$ cat config.mk
export PLATFORM = asap7
export DESIGN_NAME = sr_flag_bank
export DESIGN_NICKNAME = d
export VERILOG_FILES = /design/src/rtl/sr_pkg.sv /design/src/rtl/sr_cell.sv /design/src/rtl/sr_flag_bank.sv
export SDC_FILE = /design/constraint.sdc
export NUM_CORES = 1
export LEC_CHECK = 0
export ABC_AREA = 1
export BUFFER_PORTS_ARGS = -buffer_cell BUFx2_ASAP7_75t_R
export CAP_MARGIN = 10
export CORE_ASPECT_RATIO = 0.75
export CORE_UTILIZATION = 30
export CORNER = BC
export DETAILED_ROUTE_END_ITERATION = 16
export GPL_ROUTABILITY_DRIVEN = 0
export PLACE_DENSITY_LB_ADDON = 0.25
export SLEW_MARGIN = 20
export SYNTH_ARGS = -nofsm -noshare
export SYNTH_HDL_FRONTEND = slang
export SYNTH_SLANG_ARGS = --single-unit
$ cat constraint.sdc
# times in ps, capacitances in fF
create_clock -name INclk -period 220 [get_ports INclk]
set_input_delay 22 -clock INclk [delete_from_list [all_inputs] [get_ports INclk]]
set_output_delay 22 -clock INclk [all_outputs]
set_load 3 [all_outputs]
$ cat src/rtl/sr_pkg.sv
`default_nettype none
// +----------------------------------------------------------------------+
// | Module : sr_pkg                                                      |
// | Brief  : Shared constants for the SR flag bank (modes, filter width) |
// | Rev    : 1.0                                                         |
// +----------------------------------------------------------------------+
package sr_pkg;

  // Conflict behaviour when the qualified pair is set=1, reset=1
  typedef enum logic [1:0] {
    RESET_DOM = 2'd0,
    SET_DOM   = 2'd1,
    HOLD      = 2'd2,
    TOGGLE    = 2'd3
  } sr_mode_e;

  localparam int unsigned CNT_W = 4;

endpackage
`default_nettype wire

$ cat src/rtl/sr_cell.sv
`default_nettype none
// +----------------------------------------------------------------------+
// | Module : sr_cell                                                     |
// | Brief  : One filtered SR channel with edge pulses and conflict flag  |
// | Rev    : 1.0                                                         |
// +----------------------------------------------------------------------+
module sr_cell
  import sr_pkg::*;
#(
  parameter int unsigned FILTER   = 3,
  parameter int unsigned MODE     = 0,
  parameter logic        INIT_BIT = 1'b0
) (
  input  logic clk,
  input  logic rst_n,
  input  logic i_clear,
  input  logic i_set,
  input  logic i_reset,
  output logic o_q,
  output logic o_rise,
  output logic o_fall,
  output logic o_conflict
);

  localparam logic [CNT_W-1:0] c_filter = CNT_W'(FILTER);
  localparam sr_mode_e         c_mode   = sr_mode_e'(MODE[1:0]);

  logic [1:0]       w_raw;
  logic [1:0]       r_pair;
  logic [1:0]       r_qual;
  logic [CNT_W-1:0] r_cnt;
  logic             r_qnew;
  logic             r_q;
  logic             r_rise;
  logic             r_fall;
  logic             r_conflict;
  logic             w_qual_hit;
  logic             w_q_next;

  assign w_raw      = {i_set, i_reset};
  assign w_qual_hit = (r_cnt == c_filter);

  // Level semantics: the qualified pair is re-applied every cycle
  always_comb begin
    w_q_next = r_q;
    case (r_qual)
      2'b10: w_q_next = 1'b1;
      2'b01: w_q_next = 1'b0;
      2'b11: begin
        case (c_mode)
          RESET_DOM: w_q_next = 1'b0;
          SET_DOM:   w_q_next = 1'b1;
          HOLD:      w_q_next = r_q;
          TOGGLE:    w_q_next = r_qnew ? ~r_q : r_q;
          default:   w_q_next = r_q;
        endcase
      end
      default: w_q_next = r_q;
    endcase
  end

  always_ff @(posedge clk or negedge rst_n) begin
    if (!rst_n) begin
      r_pair     <= 2'b00;
      r_qual     <= 2'b00;
      r_cnt      <= '0;
      r_qnew     <= 1'b0;
      r_q        <= INIT_BIT;
      r_rise     <= 1'b0;
      r_fall     <= 1'b0;
      r_conflict <= 1'b0;
    end else if (i_clear) begin
      r_pair     <= 2'b00;
      r_qual     <= 2'b00;
      r_cnt      <= '0;
      r_qnew     <= 1'b0;
      r_q        <= INIT_BIT;
      r_rise     <= 1'b0;
      r_fall     <= 1'b0;
      r_conflict <= 1'b0;
    end else begin
      r_pair <= w_raw;
      if (w_raw != r_pair) begin
        r_cnt <= CNT_W'(1);
      end else if (r_cnt < c_filter) begin
        r_cnt <= r_cnt + CNT_W'(1);
      end
      // r_qnew marks the first cycle a differing pair becomes qualified
      r_qnew <= w_qual_hit && (r_pair != r_qual);
      if (w_qual_hit) begin
        r_qual     <= r_pair;
        r_conflict <= &r_pair;
      end
      r_q    <= w_q_next;
      r_rise <= ~r_q & w_q_next;
      r_fall <= r_q & ~w_q_next;
    end
  end

  assign o_q        = r_q;
  assign o_rise     = r_rise;
  assign o_fall     = r_fall;
  assign o_conflict = r_conflict;

endmodule
`default_nettype wire

$ cat src/rtl/sr_flag_bank.sv
`default_nettype none
// +----------------------------------------------------------------------+
// | Module : sr_flag_bank                                                |
// | Brief  : Bank of WIDTH independent input-filtered SR flags           |
// | Rev    : 1.0                                                         |
// +----------------------------------------------------------------------+
module sr_flag_bank
  import sr_pkg::*;
#(
  parameter int unsigned      WIDTH  = 4,
  parameter int unsigned      FILTER = 3,
  parameter int unsigned      MODE   = 0,
  parameter logic [WIDTH-1:0] INIT   = '0
) (
  input  logic             INclk,
  input  logic             INrstN,
  input  logic             INclear,
  input  logic [WIDTH-1:0] INset,
  input  logic [WIDTH-1:0] INreset,
  output logic [WIDTH-1:0] OUTq,
  output logic [WIDTH-1:0] OUTqnot,
  output logic [WIDTH-1:0] OUTrise,
  output logic [WIDTH-1:0] OUTfall,
  output logic [WIDTH-1:0] OUTconflict
);

  for (genvar i = 0; i < WIDTH; i++) begin : g_cell
    sr_cell #(
      .FILTER   (FILTER),
      .MODE     (MODE),
      .INIT_BIT (INIT[i])
    ) u_cell (
      .clk        (INclk),
      .rst_n      (INrstN),
      .i_clear    (INclear),
      .i_set      (INset[i]),
      .i_reset    (INreset[i]),
      .o_q        (OUTq[i]),
      .o_rise     (OUTrise[i]),
      .o_fall     (OUTfall[i]),
      .o_conflict (OUTconflict[i])
    );
  end

  assign OUTqnot = ~OUTq;

endmodule
`default_nettype wire

$ cat asap7_excerpts/config.mk
# Some lines of asap7/config.mk
# A value set with ?= is a default, which the design's own settings replace.
export DONT_USE_CELLS          = *x1p*_ASAP7* *xp*_ASAP7*
export DONT_USE_CELLS          += SDF* ICG*
export IO_PLACER_H             ?= M4
export IO_PLACER_V             ?= M5
export MIN_ROUTING_LAYER       ?= M2
export MIN_CLK_ROUTING_LAYER   ?= M4
export MAX_ROUTING_LAYER       ?= M7
$ cat asap7_excerpts/tech.lef
# Some lines of asap7/lef/asap7_tech_1x_201209.lef
LAYER M1
  TYPE ROUTING ;
  DIRECTION VERTICAL ;
  PITCH 0.036 ;
  WIDTH 0.018 ;
END M1
LAYER M2
  TYPE ROUTING ;
  DIRECTION HORIZONTAL ;
  WIDTH 0.018 ;
  PITCH 0.045 0.036 ;
END M2
LAYER M3
  TYPE ROUTING ;
  DIRECTION VERTICAL ;
  PITCH 0.036 ;
  WIDTH 0.018 ;
END M3
LAYER M4
  TYPE ROUTING ;
  DIRECTION HORIZONTAL ;
  PITCH 0.048 ;
  WIDTH 0.024 ;
END M4
LAYER M5
  TYPE ROUTING ;
  DIRECTION VERTICAL ;
  PITCH 0.048 ;
  WIDTH 0.024 ;
END M5
LAYER M6
  TYPE ROUTING ;
  DIRECTION HORIZONTAL ;
  PITCH 0.064 ;
  WIDTH 0.032 ;
END M6
LAYER M7
  TYPE ROUTING ;
  DIRECTION VERTICAL ;
  PITCH 0.064 ;
  WIDTH 0.032 ;
  TYPE ROUTING ;
  DIRECTION VERTICAL ;
END M7
# Some lines of asap7/lef/asap7sc7p5t_28_R_1x_220121a.lef
SITE asap7sc7p5t
  CLASS CORE ;
  SIZE 0.054 BY 0.270 ;
END asap7sc7p5t
$ cat asap7_excerpts/setRC.tcl
# Some lines of asap7/setRC.tcl
# Resistance in kohm and capacitance in fF, per um of wire. Final timing uses extracted values instead.
set_layer_rc -layer M2 -resistance 4.62311E-02 -capacitance 1.84542E-01
set_layer_rc -layer M3 -resistance 3.63251E-02 -capacitance 1.53955E-01
set_layer_rc -layer M4 -resistance 2.03083E-02 -capacitance 1.89434E-01
set_layer_rc -layer M5 -resistance 1.93005E-02 -capacitance 1.71593E-01
set_layer_rc -layer M6 -resistance 1.18619E-02 -capacitance 1.76146E-01
set_layer_rc -layer M7 -resistance 1.25311E-02 -capacitance 1.47030E-01
set_wire_rc -signal -resistance 3.23151E-02 -capacitance 1.73323E-01
set_wire_rc -clock -resistance 5.13971E-02 -capacitance 1.44549E-01
$ cat asap7_excerpts/cells.lib
/* An excerpt, not the whole library; the values are those that the flow read. Cells: for some kinds
   of gate, the type with the most total area after synthesis of the first run. It also covers part
   of the worst setup path after layout of the first run. Some of that path's arcs have their delay
   table, with only the index points near the path's slews and loads. Further tables are examples,
   with their first few index points only. All files have the units and conditions of the first.
   Everything else is left out. */
/* asap7/lib/NLDM/asap7sc7p5t_INVBUF_RVT_FF_nldm_220122.lib.gz */
library (asap7sc7p5t_INVBUF_RVT_FF_nldm_211120) {
  delay_model : table_lookup;
  capacitive_load_unit (1,ff);
  leakage_power_unit : "1pW";
  time_unit : "1ps";
  voltage_unit : "1V";
  input_threshold_pct_fall : 50;
  input_threshold_pct_rise : 50;
  nom_temperature : 0;
  nom_voltage : 0.77;
  output_threshold_pct_fall : 50;
  output_threshold_pct_rise : 50;
  slew_lower_threshold_pct_fall : 10;
  slew_lower_threshold_pct_rise : 10;
  slew_upper_threshold_pct_fall : 90;
  slew_upper_threshold_pct_rise : 90;
  operating_conditions (PVT_0P77V_0C) {
    process : 1;
    temperature : 0;
    voltage : 0.77;
  }
  lu_table_template (delay_template_7x7_x1) {
    variable_1 : input_net_transition;
    variable_2 : total_output_net_capacitance;
  }
  cell (BUFx2_ASAP7_75t_R) {
    area : 0.0729;
    leakage_power () {
      value : 86.9786;
    }
    pin (Y) {
      direction : output;
      function : "A";
      max_capacitance : 92.16;
      timing () {
        related_pin : "A";
        timing_sense : positive_unate;
        timing_type : combinational;
        cell_rise (delay_template_7x7_x1) {
          index_1 ("10, 20, 40, 80");
          index_2 ("1.44, 2.88, 5.76");
          values ( \
            "14.375, 16.6819, 20.7855", \
            "17.1077, 19.4002, 23.4934", \
            "20.8177, 23.184, 27.2907", \
            "25.6039, 28.1015, 32.3042" \
          );
        }
      }
    }
    pin (A) {
      direction : input;
      capacitance : 0.577042;
    }
  }
  cell (INVx1_ASAP7_75t_R) {
    area : 0.04374;
    leakage_power () {
      value : 32.6162;
    }
    pin (Y) {
      direction : output;
      function : "!A";
      max_capacitance : 46.08;
      timing () {
        related_pin : "A";
        timing_sense : negative_unate;
        timing_type : combinational;
        cell_rise (delay_template_7x7_x1) {
          index_1 ("20, 40, 80");
          index_2 ("1.44, 2.88");
          values ( \
            "11.5546, 16.0743", \
            "15.3862, 21.4407", \
            "20.7902, 28.861" \
          );
        }
      }
    }
    pin (A) {
      direction : input;
      capacitance : 0.683716;
    }
  }
}
/* asap7/lib/NLDM/asap7sc7p5t_OA_RVT_FF_nldm_211120.lib.gz */
library (asap7sc7p5t_OA_RVT_FF_nldm_211120) {
  cell (OAI21x1_ASAP7_75t_R) {
    area : 0.11664;
    leakage_power () {
      value : 91.5746;
    }
    pin (Y) {
      direction : output;
      function : "(!A1 * !A2) + (!B)";
      max_capacitance : 46.08;
    }
    pin (A1) {
      direction : input;
      capacitance : 1.23921;
    }
    pin (A2) {
      direction : input;
      capacitance : 1.07892;
    }
    pin (B) {
      direction : input;
      capacitance : 1.37889;
    }
  }
}
/* asap7/lib/NLDM/asap7sc7p5t_SIMPLE_RVT_FF_nldm_211120.lib.gz */
library (asap7sc7p5t_SIMPLE_RVT_FF_nldm_250407) {
  cell (NAND2x1_ASAP7_75t_R) {
    area : 0.08748;
    cell_leakage_power : 73.0228;
    leakage_power () {
      value : 73.0228;
    }
    pin (Y) {
      direction : output;
      function : "(!A) + (!B)";
      max_capacitance : 46.08;
    }
    pin (A) {
      direction : input;
      capacitance : 1.07898;
    }
    pin (B) {
      direction : input;
      capacitance : 1.08055;
    }
  }
}
/* asap7/lib/NLDM/asap7sc7p5t_SEQ_RVT_FF_nldm_220123.lib */
library (asap7sc7p5t_SEQ_RVT_FF_nldm_220123) {
  lu_table_template (delay_template_7x7) {
    variable_1 : input_net_transition;
    variable_2 : total_output_net_capacitance;
  }
  power_lut_template (passive_power_template_7x1) {
    variable_1 : input_transition_time;
  }
  cell (DFFASRHQNx1_ASAP7_75t_R) {
    area : 0.37908;
    leakage_power () {
      value : 190.671;
    }
    pin (QN) {
      direction : output;
      function : "IQN";
      max_capacitance : 46.08;
      timing () {
        related_pin : "CLK";
        timing_sense : non_unate;
        timing_type : rising_edge;
        cell_fall (delay_template_7x7) {
          index_1 ("10, 20");
          index_2 ("1.44, 2.88");
          values ( \
            "41.9779, 48.2945", \
            "44.7739, 51.0991" \
          );
        }
      }
    }
    pin (CLK) {
      direction : input;
      capacitance : 0.503152;
      internal_power () {
        when : "(!D * !RESETN * !SETN * !QN)";
        rise_power (passive_power_template_7x1) {
          index_1 ("5, 10");
          values ( \
            "0.3345, 0.32966" \
          );
        }
      }
    }
    pin (D) {
      direction : input;
      capacitance : 0.623429;
    }
    pin (RESETN) {
      direction : input;
      capacitance : 0.802909;
    }
    pin (SETN) {
      direction : input;
      capacitance : 1.16446;
    }
    ff (IQN,IQNN) {
      clear : "!SETN";
      clocked_on : "CLK";
      next_state : "!D";
      preset : "!RESETN";
    }
  }
}
# ---- The excerpt's cells in the synthesized netlist of the first run
# cell n total_area_um2
set synth_cells_by_type {}
lappend synth_cells_by_type {DFFASRHQNx1 48 18.196}
lappend synth_cells_by_type {OAI21x1 19 2.216}
lappend synth_cells_by_type {INVx1 30 1.312}
lappend synth_cells_by_type {NAND2x1 15 1.312}
lappend synth_cells_by_type {BUFx2 17 1.239}
lappend synth_cells_by_type {{other types (23)} 82 9.637}
lappend synth_cells_by_type {{all cells} 211 33.913}

# ---- Cell delays on the worst setup path of the routed design of the first run
# With extracted wires. A load is pins plus wire; the timer also models wire resistance, so a delay can differ from the table's value at that load.
dict set report layout_launch {
  path_type {flip-flop to output port}
  launch_clock_arrival_ps 42.4
}
# cell pins edge_in_out wire_delay_in_ps in_slew_ps output_load_fF cell_delay_ps
set layout_arcs {}
lappend layout_arcs {DFFASRHQNx1 {CLK -> QN} {rise -> fall} 0.0 19.3 2.56 49.4}
lappend layout_arcs {INVx1 {A -> Y} {fall -> rise} 0.1 25.5 2.37 15.7}
lappend layout_arcs {BUFx2 {A -> Y} {rise -> rise} 0.1 20.4 3.10 19.7}
dict set report layout_capture {
  t_arrival_ps 127.6
  required_ps 198.0
  path_slack_ps 70.4
}

==> results of run 1 <==
==> per-stage QoR <==
stage	area [sq um]	worst slack, ps	std cells
final	40.0	70.4	351
after global routing	40.0	63.6	351
after CTS	40.0	68.0	351
after detailed placement	38.5	59.3	335
after global placement	38.5	60.7	335
after floorplan	36.0	88.3	258
==> layout make-up <==
class                      count  area [sq um]  share of cell area
tie                           48          2.10              0.0525
inverter                      33          1.50              0.0375
clock buffer                   7         0.816              0.0204
sequential                    48          18.2               0.455
timing repair buffer          39          2.84              0.0710
tap                           66          1.92              0.0481
multi-input combinational    110          12.6               0.316
==> power by group <==
| part | internal, mW | switching, mW | total, mW |
|---|---|---|---|
| Clock | 0.0912 | 0.100 | 0.191 |
| Sequential | 0.207 | 0.00929 | 0.216 |
| Combinational | 0.0323 | 0.0503 | 0.0826 |
| Total | 0.330 | 0.160 | 0.490 |
==> cells in the final DEF (no fill, tap or decap), types with 5 or more instances in the layout <==
| cell type | count |
|---|---|
| DFFASRHQNx1 | 48 |
| TIEHIx1 | 48 |
| BUFx2 | 40 |
| INVx1 | 30 |
| OAI21x1 | 19 |
| NAND2x1 | 15 |
| NOR2x1 | 11 |
| AND2x2 | 9 |
| AND3x1 | 7 |
| OR4x1 | 6 |
| NAND2x2 | 5 |
| BUFx4 | 5 |
==> Yosys cell counts <==
cell	n
NAND3x1	1
OR2x2	4
OA211x2	4
XNOR2x2	4
BUFx6f	2
NAND3x2	2
BUFx2	17
AO21x1	1
AND2x4	4
OA21x2	2
NAND2x1	15
XOR2x2	2
INVx3	1
OR4x1	6
AND3x1	7
OR2x6	1
INVx1	30
NOR2x2	4
NAND2x2	5
NOR2x1	11
AND2x2	9
OR3x1	1
TIEHIx1	1
DFFASRHQNx1	48
OAI21x1	19
AOI21x1	4
INVx2	2
XNOR2x1	4
==> routing by layer <==
metal,vias up,share of wire,track usage
M7,-,0,0
M6,0,0,0
M5,0,0.035,0.0135
M4,21,0.076,0.0199
M3,77,0.44,0.0705
M2,1039,0.45,0.0996
M1,727,-,-
==> worst max-delay path, stage by stage, from the launching register on <==
cell and delay [ps]:
DFFASRHQNx1 49, INVx1 16, BUFx2 20
==> logic make-up after synthesis <==
kind of cell / synth area share
compound gates: 0.101
xor+xnor: 0.0490
buf+inv: 0.0894
flops: 0.537
other cells: 0.00129
simple gates: 0.222
==> worst min path at each step <==
stage	endpoint	from	depth (start not counted)	slack, ps
floorplan	g_cell[0].u_cell.o_conflict$_DFFE_PN0P_	INrstN	0	5
global placement	g_cell[3].u_cell.r_pair[1]$_DFF_PN0_	INset[3]	2	38
detailed placement	g_cell[3].u_cell.r_pair[1]$_DFF_PN0_	INset[3]	2	38
CTS	g_cell[3].u_cell.r_pair[1]$_DFF_PN0_	INset[3]	3	1
global route	g_cell[3].u_cell.r_pair[1]$_DFF_PN0_	INset[3]	3	1
finish	g_cell[1].u_cell.r_pair[1]$_DFF_PN0_	INset[1]	3	2
==> state kept, by name, summed over array words and instances (netlist names) <==
name,flops
g_cell.u_cell.r_cnt,16
g_cell.u_cell.r_pair,8
g_cell.u_cell.r_qual,8
g_cell.u_cell.o_conflict,4
g_cell.u_cell.o_fall,4
g_cell.u_cell.o_q,4
g_cell.u_cell.o_rise,4
==> out/metrics.cfg, run 1 <==
[route]
wl_m3_um = 212
drt-total-wl_um = 487
dr.pass1.iters = 2
wl_m2_um = 219
ant_nets = 0
vias = 1864
vias_per_cell = 5.31
drt_iter0_markers = 42
wl_per_cell_um = 1.39
drcViolationCount = 0
wl_m4_um = 37

[floorplan]
row_count = 33
core_sq_um = 109
pin_count = 31
start_util = 0.312
die_h_um = 11.2
die_w_um = 14.3
die_area_sq_um = 160

[timing]
setup_viol = 0
tightest_slew_ps = 159
min_period_ps = 150
rsz0062_at_grt = false
max_freq_mhz = 6690
hold_slack_ps = 2.17
timing.setup.tns_ps = 0
clock_skew_ps = 2.69
max_slew_margin = 0.505
finalHoldViolCount = 0
min_period_over_period = 0.680
slew_viol_final = 0

[layout]
num_antenna_cells = 0
area_growth_pct = 18.0
drive_above_1_share = 0.316
final_util = 0.368
num-fill-cells = 536
final_nets = 296

[logic_synthesis]
synth_area_sq_um = 33.9
ys_top_cells_by_area = DFFASRHQNx1 54%, OAI21x1 6.5%, INVx1 3.9%
synthCells = 211
yosys.area.top_type_share = 0.537
synth_largest_area_cell = DFFASRHQNx1
synth-seq-cells = 48
seq_area_frac_synth = 0.537
synth_cell_types = 28
syn_area_per_cell_sq_um = 0.161
synth_warnings = 1

[global_route]
grt_overflow = 0
track_usage = 0.0412
grt_max_degree = 49
first_global_vias = 1847
grt_pass1_wl_um = 846

[critical_path]
endpoint = OUTq[1]
r2r_slack_ps = 79
reg2regPathDepth = 5
crit_path_max_fanout = 3
cp-start-kind = flop
arrival_ps = 128
r2r-start = g_cell[2].u_cell.r_cnt[3]$_DFFE_PN0P_
crit_required_ps = 198
criticalPathCategory = flop to primary output
cp-startpoint = g_cell[1].u_cell.o_q$_DFF_PN0_
r2r_end = g_cell[2].u_cell.r_cnt[0]$_DFFE_PN0P_
cp-end-kind = primary output

[cts]
post_cts_resized = 0
cts_sinks = 48
cts_hold_repair.buffers = 9
clk_latency_ps = 43
cts_tree = done
cts-buffers-inserted = 5
cts_buffer_depth = 2
cts_setup_buffers = 0
clk_root_buffer_cell = BUFx4
cts-htree-levels = 2
clkTransAtPathRegs_ps = 20

[flow_run]
maxCapViolations = 0

[power]
vdd_drop_max_mv = 3.00
leakagePower_nw = 17.7
cellPowerDensity_nw_per_um2 = 12200
power_mw = 0.490

[placement]
port_buffers = 30
dp_hpwl_um = 367

[outcome]
status = finished clean

[hold_path]
hold_path_class = input pin to flop

No activity file was read; power rests on OpenSTA's default activity.
==> run 2, diff against run 1 <==
==> constraint.sdc (replaced) <==
# times in ps, capacitances in fF
create_clock -name INclk -period 150 [get_ports INclk]
set_input_delay 15 -clock INclk [delete_from_list [all_inputs] [get_ports INclk]]
set_output_delay 15 -clock INclk [all_outputs]
set_load 3 [all_outputs]
==> out/metrics.cfg, run 2 (synthesis results as in run 1) <==
[cts]
clkTransAtPathRegs_ps = 19  ; was 20 ps
clk_latency_ps = 43  ; about the same
cts_buffer_depth = 2  ; unchanged
cts-htree-levels = 2  ; unchanged
cts-buffers-inserted = 5  ; unchanged
cts_sinks = 48  ; unchanged
cts_tree = done  ; unchanged
cts_setup_buffers = 0  ; unchanged
clk_root_buffer_cell = BUFx4  ; unchanged

[layout]
top_register = g_cell.u_cell.r_cnt  ; unchanged
layout_commonest_cell = BUFx2
drive_above_1_share = 0.359  ; was 0.316
num_antenna_cells = 0  ; unchanged
final_nets = 314  ; was 296
layout_common_cells = 52 x BUFx2, 48 x DFFASRHQNx1, 48 x TIEHIx1  ; was 48 x DFFASRHQNx1, 48 x TIEHIx1, 40 x BUFx2
largest_register_ffs = 16  ; unchanged
num-fill-cells = 554  ; was 536
final_util = 0.381  ; was 0.368
register_area_sq_um = 18.2  ; unchanged
largest_registers = g_cell.u_cell.r_cnt (16), g_cell.u_cell.r_pair (8), g_cell.u_cell.r_qual (8)  ; unchanged
area_growth_pct = 22.2  ; was 18.0%
multiInputGateArea_sq_um = 12.6  ; unchanged

[power]
vdd_drop_max_mv = 4.35  ; was 3.00 mV
leakagePower_nw = 18.8  ; was 17.7 nW
cellPowerDensity_nw_per_um2 = 17600  ; was 12200 nW/um^2
power_mw = 0.728  ; was 0.490 mW

[hold_path]
hp-start = INset[3]  ; was INset[1]
hold_path_class = input pin to flop  ; unchanged

[critical_path]
reg2regPathDepth = 4  ; was 5
r2r-start = g_cell[1].u_cell.r_cnt[3]$_DFFE_PN0P_  ; was g_cell[2].u_cell.r_cnt[3]$_DFFE_PN0P_
slowest_stage = DFFASRHQNx1  ; unchanged
arrival_ps = 127  ; was 128 ps
crit_chain = INVx1 > BUFx2  ; unchanged
cp-end-kind = primary output  ; unchanged
critPathBufInv = 2  ; unchanged
endpoint = OUTq[0]  ; was OUTq[1]
cp.depth = 2  ; unchanged
cp-start-kind = flop  ; unchanged
cpPeakStageDelay_ps = 50  ; was 49 ps
r2r_slack_ps = 14  ; was 79 ps
criticalPathCategory = flop to primary output  ; unchanged
cp-startpoint = g_cell[0].u_cell.o_q$_DFF_PN0_  ; was g_cell[1].u_cell.o_q$_DFF_PN0_
crit_required_ps = 135  ; was 198 ps
crit_path_max_fanout = 3  ; unchanged
crit_family = flip-flops  ; unchanged
r2r_end = g_cell[1].u_cell.r_qual[1]$_DFFE_PN0P_  ; was g_cell[2].u_cell.r_cnt[0]$_DFFE_PN0P_

[route]
vias_per_cell = 5.25  ; was 5.31
vias = 1944  ; was 1864
wl_m3_um = 226  ; was 212 um
wl_per_cell_um = 1.35  ; was 1.39 um
drt_iter0_markers = 30  ; was 42
drcViolationCount = 0  ; unchanged
wl_m4_um = 31  ; was 37 um
dr.pass1.iters = 2  ; unchanged
ant_nets = 0  ; unchanged
drt-total-wl_um = 498  ; was 487 um
wl_m2_um = 223  ; was 219 um

[flow_run]
maxCapViolations = 0  ; unchanged

[floorplan]
die_h_um = 11.2  ; unchanged
die_area_sq_um = 160  ; unchanged
pin_count = 31  ; unchanged
die_w_um = 14.3  ; unchanged
start_util = 0.312  ; unchanged
core_sq_um = 109  ; unchanged
row_count = 33  ; unchanged

[outcome]
status = finished clean  ; unchanged

[timing]
timing.setup.tns_ps = 0  ; unchanged
min_period_ps = 142
rsz0062_at_grt = false  ; unchanged
finalHoldViolCount = 0  ; unchanged
setup_viol = 0  ; unchanged
max_freq_mhz = 7040
max_slew_margin = 0.768  ; was 0.505
min_period_over_period = 0.948
slew_viol_final = 0  ; unchanged
clock_skew_ps = 3.09  ; was 2.69 ps
tightest_slew_ps = 74.1  ; was 159 ps

[global_route]
first_global_vias = 1863  ; was 1847
grt_overflow = 0  ; unchanged
grt_max_degree = 29  ; was 49
track_usage = 0.0416  ; was 0.0412
grt_pass1_wl_um = 855  ; was 846 um

[placement]
dp_hpwl_um = 367  ; about the same
port_buffers = 30  ; unchanged

## run 2: changes by cell type in the layout (fill, tap and decap cells not counted), sizes merged
cell and delta:
BUF +19
## run 2: how the worst min path moves through the flow
stage	slack, ps	to	cells after the start
6_report	8	g_cell[3].u_cell.r_pair[1]$_DFF_PN0_	4
5_1_grt	6	g_cell[3].u_cell.r_pair[1]$_DFF_PN0_	4
4_1_cts	6	g_cell[3].u_cell.r_pair[1]$_DFF_PN0_	4
3_5_place_dp	21	g_cell[2].u_cell.r_pair[0]$_DFF_PN0_	1
3_3_place_gp	21	g_cell[2].u_cell.r_pair[0]$_DFF_PN0_	1
2_1_floorplan	-2	g_cell[0].u_cell.o_conflict$_DFFE_PN0P_	0
## run 2: metal layers
metal / global-route usage / vias to the layer above / share of wire
M3: 0.0750 / 67 / 0.45
M5: 0.0151 / 0 / 0.032
M2: 0.0967 / 1091 / 0.45
M1: - / 765 / -
M6: 0 / 0 / 0
M7: 0 / - / 0
M4: 0.0184 / 21 / 0.062
## run 2: metrics by stage
stage | setup WS [ps] | hold slack, ps | std cells | cell area (sq um)
global placement | 17.3 | 21.0 | 342 | 39.2
global route | 0.0796 | 5.61 | 370 | 41.5
finish | 7.86 | 7.72 | 370 | 41.5
CTS | 4.97 | 6.12 | 370 | 41.5
detailed placement | 15.1 | 21.0 | 342 | 39.2
floorplan | 18.3 | -1.90 | 258 | 36.0
## run 2: cell type report
type / count / share of cell area
inverters: 33 / 0.0362
multi-input cells: 110 / 0.305
clock buffers: 8 / 0.0200
tie cells: 48 / 0.0507
well taps: 66 / 0.0464
flip-flops and latches: 48 / 0.439
repair buffers: 57 / 0.103
## run 2: what timing repair did
action / CTS / global route
hold buffers: 20 / 0
gates resized for setup: 0 / 0
endpoints found under the hold margin: 23 / 0
## run 2: report_power, final
group,switching [mW],internal (mW),total [mW]
registers,0.0121,0.303,0.315
logic,0.0778,0.0560,0.134
clock network,0.152,0.127,0.279
total,0.241,0.486,0.728
## run 2: worst min-delay path: stages
cell and delay (ps):
BUFx2 10, BUFx2 14, BUFx2 12, AND2x2 12
==> run 3, diff against run 2 <==
--- a/config.mk
+++ b/config.mk
@@ -13,7 +13,7 @@
 export CORNER = BC
 export DETAILED_ROUTE_END_ITERATION = 16
 export GPL_ROUTABILITY_DRIVEN = 0
-export PLACE_DENSITY_LB_ADDON = 0.25
+export PLACE_DENSITY = 0.54
 export SLEW_MARGIN = 20
 export SYNTH_ARGS = -nofsm -noshare
 export SYNTH_HDL_FRONTEND = slang
==> out/metrics.cfg, run 3 (synthesis results as in run 1) <==
[critical_path]
cpPeakStageDelay_ps = 50  ; about the same
critPathBufInv = 2  ; unchanged
slowest_stage = DFFASRHQNx1  ; unchanged
cp-start-kind = flop  ; unchanged
reg2regPathDepth = 4  ; unchanged
crit_chain = INVx1 > BUFx2  ; unchanged
r2r_slack_ps = 16  ; was 14 ps
r2r_end = g_cell[1].u_cell.o_conflict$_DFFE_PN0P_  ; was g_cell[1].u_cell.r_qual[1]$_DFFE_PN0P_
r2r-start = g_cell[1].u_cell.r_cnt[2]$_DFFE_PN0P_  ; was g_cell[1].u_cell.r_cnt[3]$_DFFE_PN0P_
crit_path_max_fanout = 3  ; unchanged
arrival_ps = 128  ; was 127 ps
cp-end-kind = primary output  ; unchanged
crit_required_ps = 135  ; about the same
crit_family = flip-flops  ; unchanged
criticalPathCategory = flop to primary output  ; unchanged

[route]
drcViolationCount = 0  ; unchanged
wl_m4_um = 29  ; was 31 um
drt-total-wl_um = 498  ; unchanged
wl_m3_um = 232  ; was 226 um
wl_m2_um = 218  ; was 223 um
vias_per_cell = 5.23  ; was 5.25
wl_per_cell_um = 1.34  ; was 1.35 um
ant_nets = 0  ; unchanged
vias = 1939  ; was 1944
drt_iter0_markers = 42  ; was 30
dr.pass1.iters = 3  ; was 2

[timing]
min_period_ps = 143  ; was 142 ps
slew_viol_final = 0  ; unchanged
finalHoldViolCount = 0  ; unchanged
tightest_slew_ps = 67.5  ; was 74.1 ps
setup_slack_ps = 7.35  ; was 7.86 ps
min_period_over_period = 0.951  ; was 0.948
max_freq_mhz = 7010  ; was 7040 MHz
setup_viol = 0  ; unchanged
max_slew_margin = 0.789  ; was 0.768
clock_skew_ps = 2.69  ; was 3.09 ps
timing.setup.tns_ps = 0  ; unchanged
rsz0062_at_grt = false  ; unchanged

[power]
vdd_drop_max_mv = 4.27  ; was 4.35 mV
leakagePower_nw = 19.1  ; was 18.8 nW
cellPowerDensity_nw_per_um2 = 17600  ; about the same

[cts]
clk_latency_ps = 43  ; about the same
clkTransAtPathRegs_ps = 19  ; about the same
cts-htree-levels = 2  ; unchanged
post_cts_resized = 0  ; unchanged
clk_root_buffer_cell = BUFx4  ; unchanged
cts_sinks = 48  ; unchanged
cts-buffers-inserted = 5  ; unchanged
cts_buffer_depth = 2  ; unchanged
cts_tree = done  ; unchanged

[outcome]
status = finished clean  ; unchanged

[global_route]
first_global_vias = 1923  ; was 1863
grt_max_degree = 26  ; was 29
grt_overflow = 0  ; unchanged
track_usage = 0.0427  ; was 0.0416
grt_pass1_wl_um = 873  ; was 855 um

[layout]
layout_commonest_cell = BUFx2  ; unchanged
top_register = g_cell.u_cell.r_cnt  ; unchanged
largest_registers = g_cell.u_cell.r_cnt (16), g_cell.u_cell.r_pair (8), g_cell.u_cell.r_qual (8)  ; unchanged
final_nets = 316  ; was 314
drive_above_1_share = 0.361  ; was 0.359
num_antenna_cells = 0  ; unchanged
area_growth_pct = 22.9  ; was 22.2%
layout_common_cells = 51 x BUFx2, 48 x DFFASRHQNx1, 48 x TIEHIx1  ; was 52 x BUFx2, 48 x DFFASRHQNx1, 48 x TIEHIx1
final_util = 0.383  ; was 0.381
largest_register_ffs = 16  ; unchanged

[hold_path]
min_delay_path_depth = 4  ; unchanged
whs_endpoint = g_cell[1].u_cell.r_pair[0]$_DFF_PN0_  ; was g_cell[3].u_cell.r_pair[1]$_DFF_PN0_
hold_path_class = input pin to flop  ; unchanged
hp-start = INreset[1]  ; was INset[3]

[placement]
dp_hpwl_um = 372  ; was 367 um
port_buffers = 30  ; unchanged
dpl_worst_slack_ps = 16.8  ; was 15.1 ps

[floorplan]
row_count = 33  ; unchanged
pin_count = 31  ; unchanged
die_area_sq_um = 160  ; unchanged
core_sq_um = 109  ; unchanged
die_w_um = 14.3  ; unchanged
start_util = 0.312  ; unchanged
die_h_um = 11.2  ; unchanged

[flow_run]
maxCapViolations = 0  ; unchanged

## run 3: cell types whose count changed in the layout (fill, tap and decap cells not counted)
cell and delta:
BUFx8 -1, BUFx2 -1, BUFx3 +1, BUFx6f +1
BUFx12 +1
## run 3: worst max path at each step
stage                                                    endpoint  depth (start not counted)                             startpoint
after global routing                                      OUTq[0]                          2         g_cell[0].u_cell.o_q$_DFF_PN0_
after floorplan           g_cell[2].u_cell.o_conflict$_DFFE_PN0P_                          3  g_cell[2].u_cell.r_cnt[0]$_DFFE_PN0P_
after global placement    g_cell[1].u_cell.o_conflict$_DFFE_PN0P_                          4  g_cell[1].u_cell.r_cnt[3]$_DFFE_PN0P_
after CTS                                                 OUTq[2]                          2         g_cell[2].u_cell.o_q$_DFF_PN0_
final                                                     OUTq[0]                          2         g_cell[0].u_cell.o_q$_DFF_PN0_
after detailed placement  g_cell[1].u_cell.o_conflict$_DFFE_PN0P_                          4  g_cell[1].u_cell.r_cnt[3]$_DFFE_PN0P_
## run 3: area by class of cell
cell class                 count  area [sq um]
tie                           48          2.10
clock buffer                   7         0.816
timing repair buffer          59          4.49
sequential                    48          18.2
multi-input combinational    110          12.6
fill                         541          67.1
inverter                      33          1.50
tap                           66          1.92
## run 3: routing by layer
layer | part of all wire | vias up | global-route usage
M7 | 0 | - | 0
M6 | 0 | 0 | 0
M5 | 0.038 | 0 | 0.0157
M4 | 0.058 | 21 | 0.0191
M3 | 0.47 | 64 | 0.0805
M2 | 0.44 | 1087 | 0.0947
M1 | - | 767 | -
## run 3: where the power goes
| group | switching, mW | internal (mW) | leakage (nW) |
|---|---|---|---|
| registers | 0.0121 | 0.303 | 4.96 |
| clock network | 0.150 | 0.134 | 0.652 |
| logic | 0.0781 | 0.0572 | 13.5 |
## run 3: repair_timing
| action | 4_1_cts | 5_1_grt |
|---|---|---|
| setup endpoints to repair | 0 | 1 |
| hold endpoints to repair | 20 | 0 |
| setup buffers | 0 | 1 |
| hold buffers | 20 | 0 |
## run 3: through the flow
stage               instances  total power, mW  hold WS (ps)  cell area (sq um)
global route              371            0.762          5.49               41.7
finish                    371            0.735          7.05               41.7
global placement          343            0.449          19.2               39.3
CTS                       370            0.744          5.51               41.6
detailed placement        343            0.450          19.2               39.3
floorplan                 258            0.420         -1.90               36.0
## run 3: worst register-to-register path, delay by kind of cell (launching register included)
kind            cells  stage delay, ps
flops               1              57
simple gates        2              41
compound gates      2              32
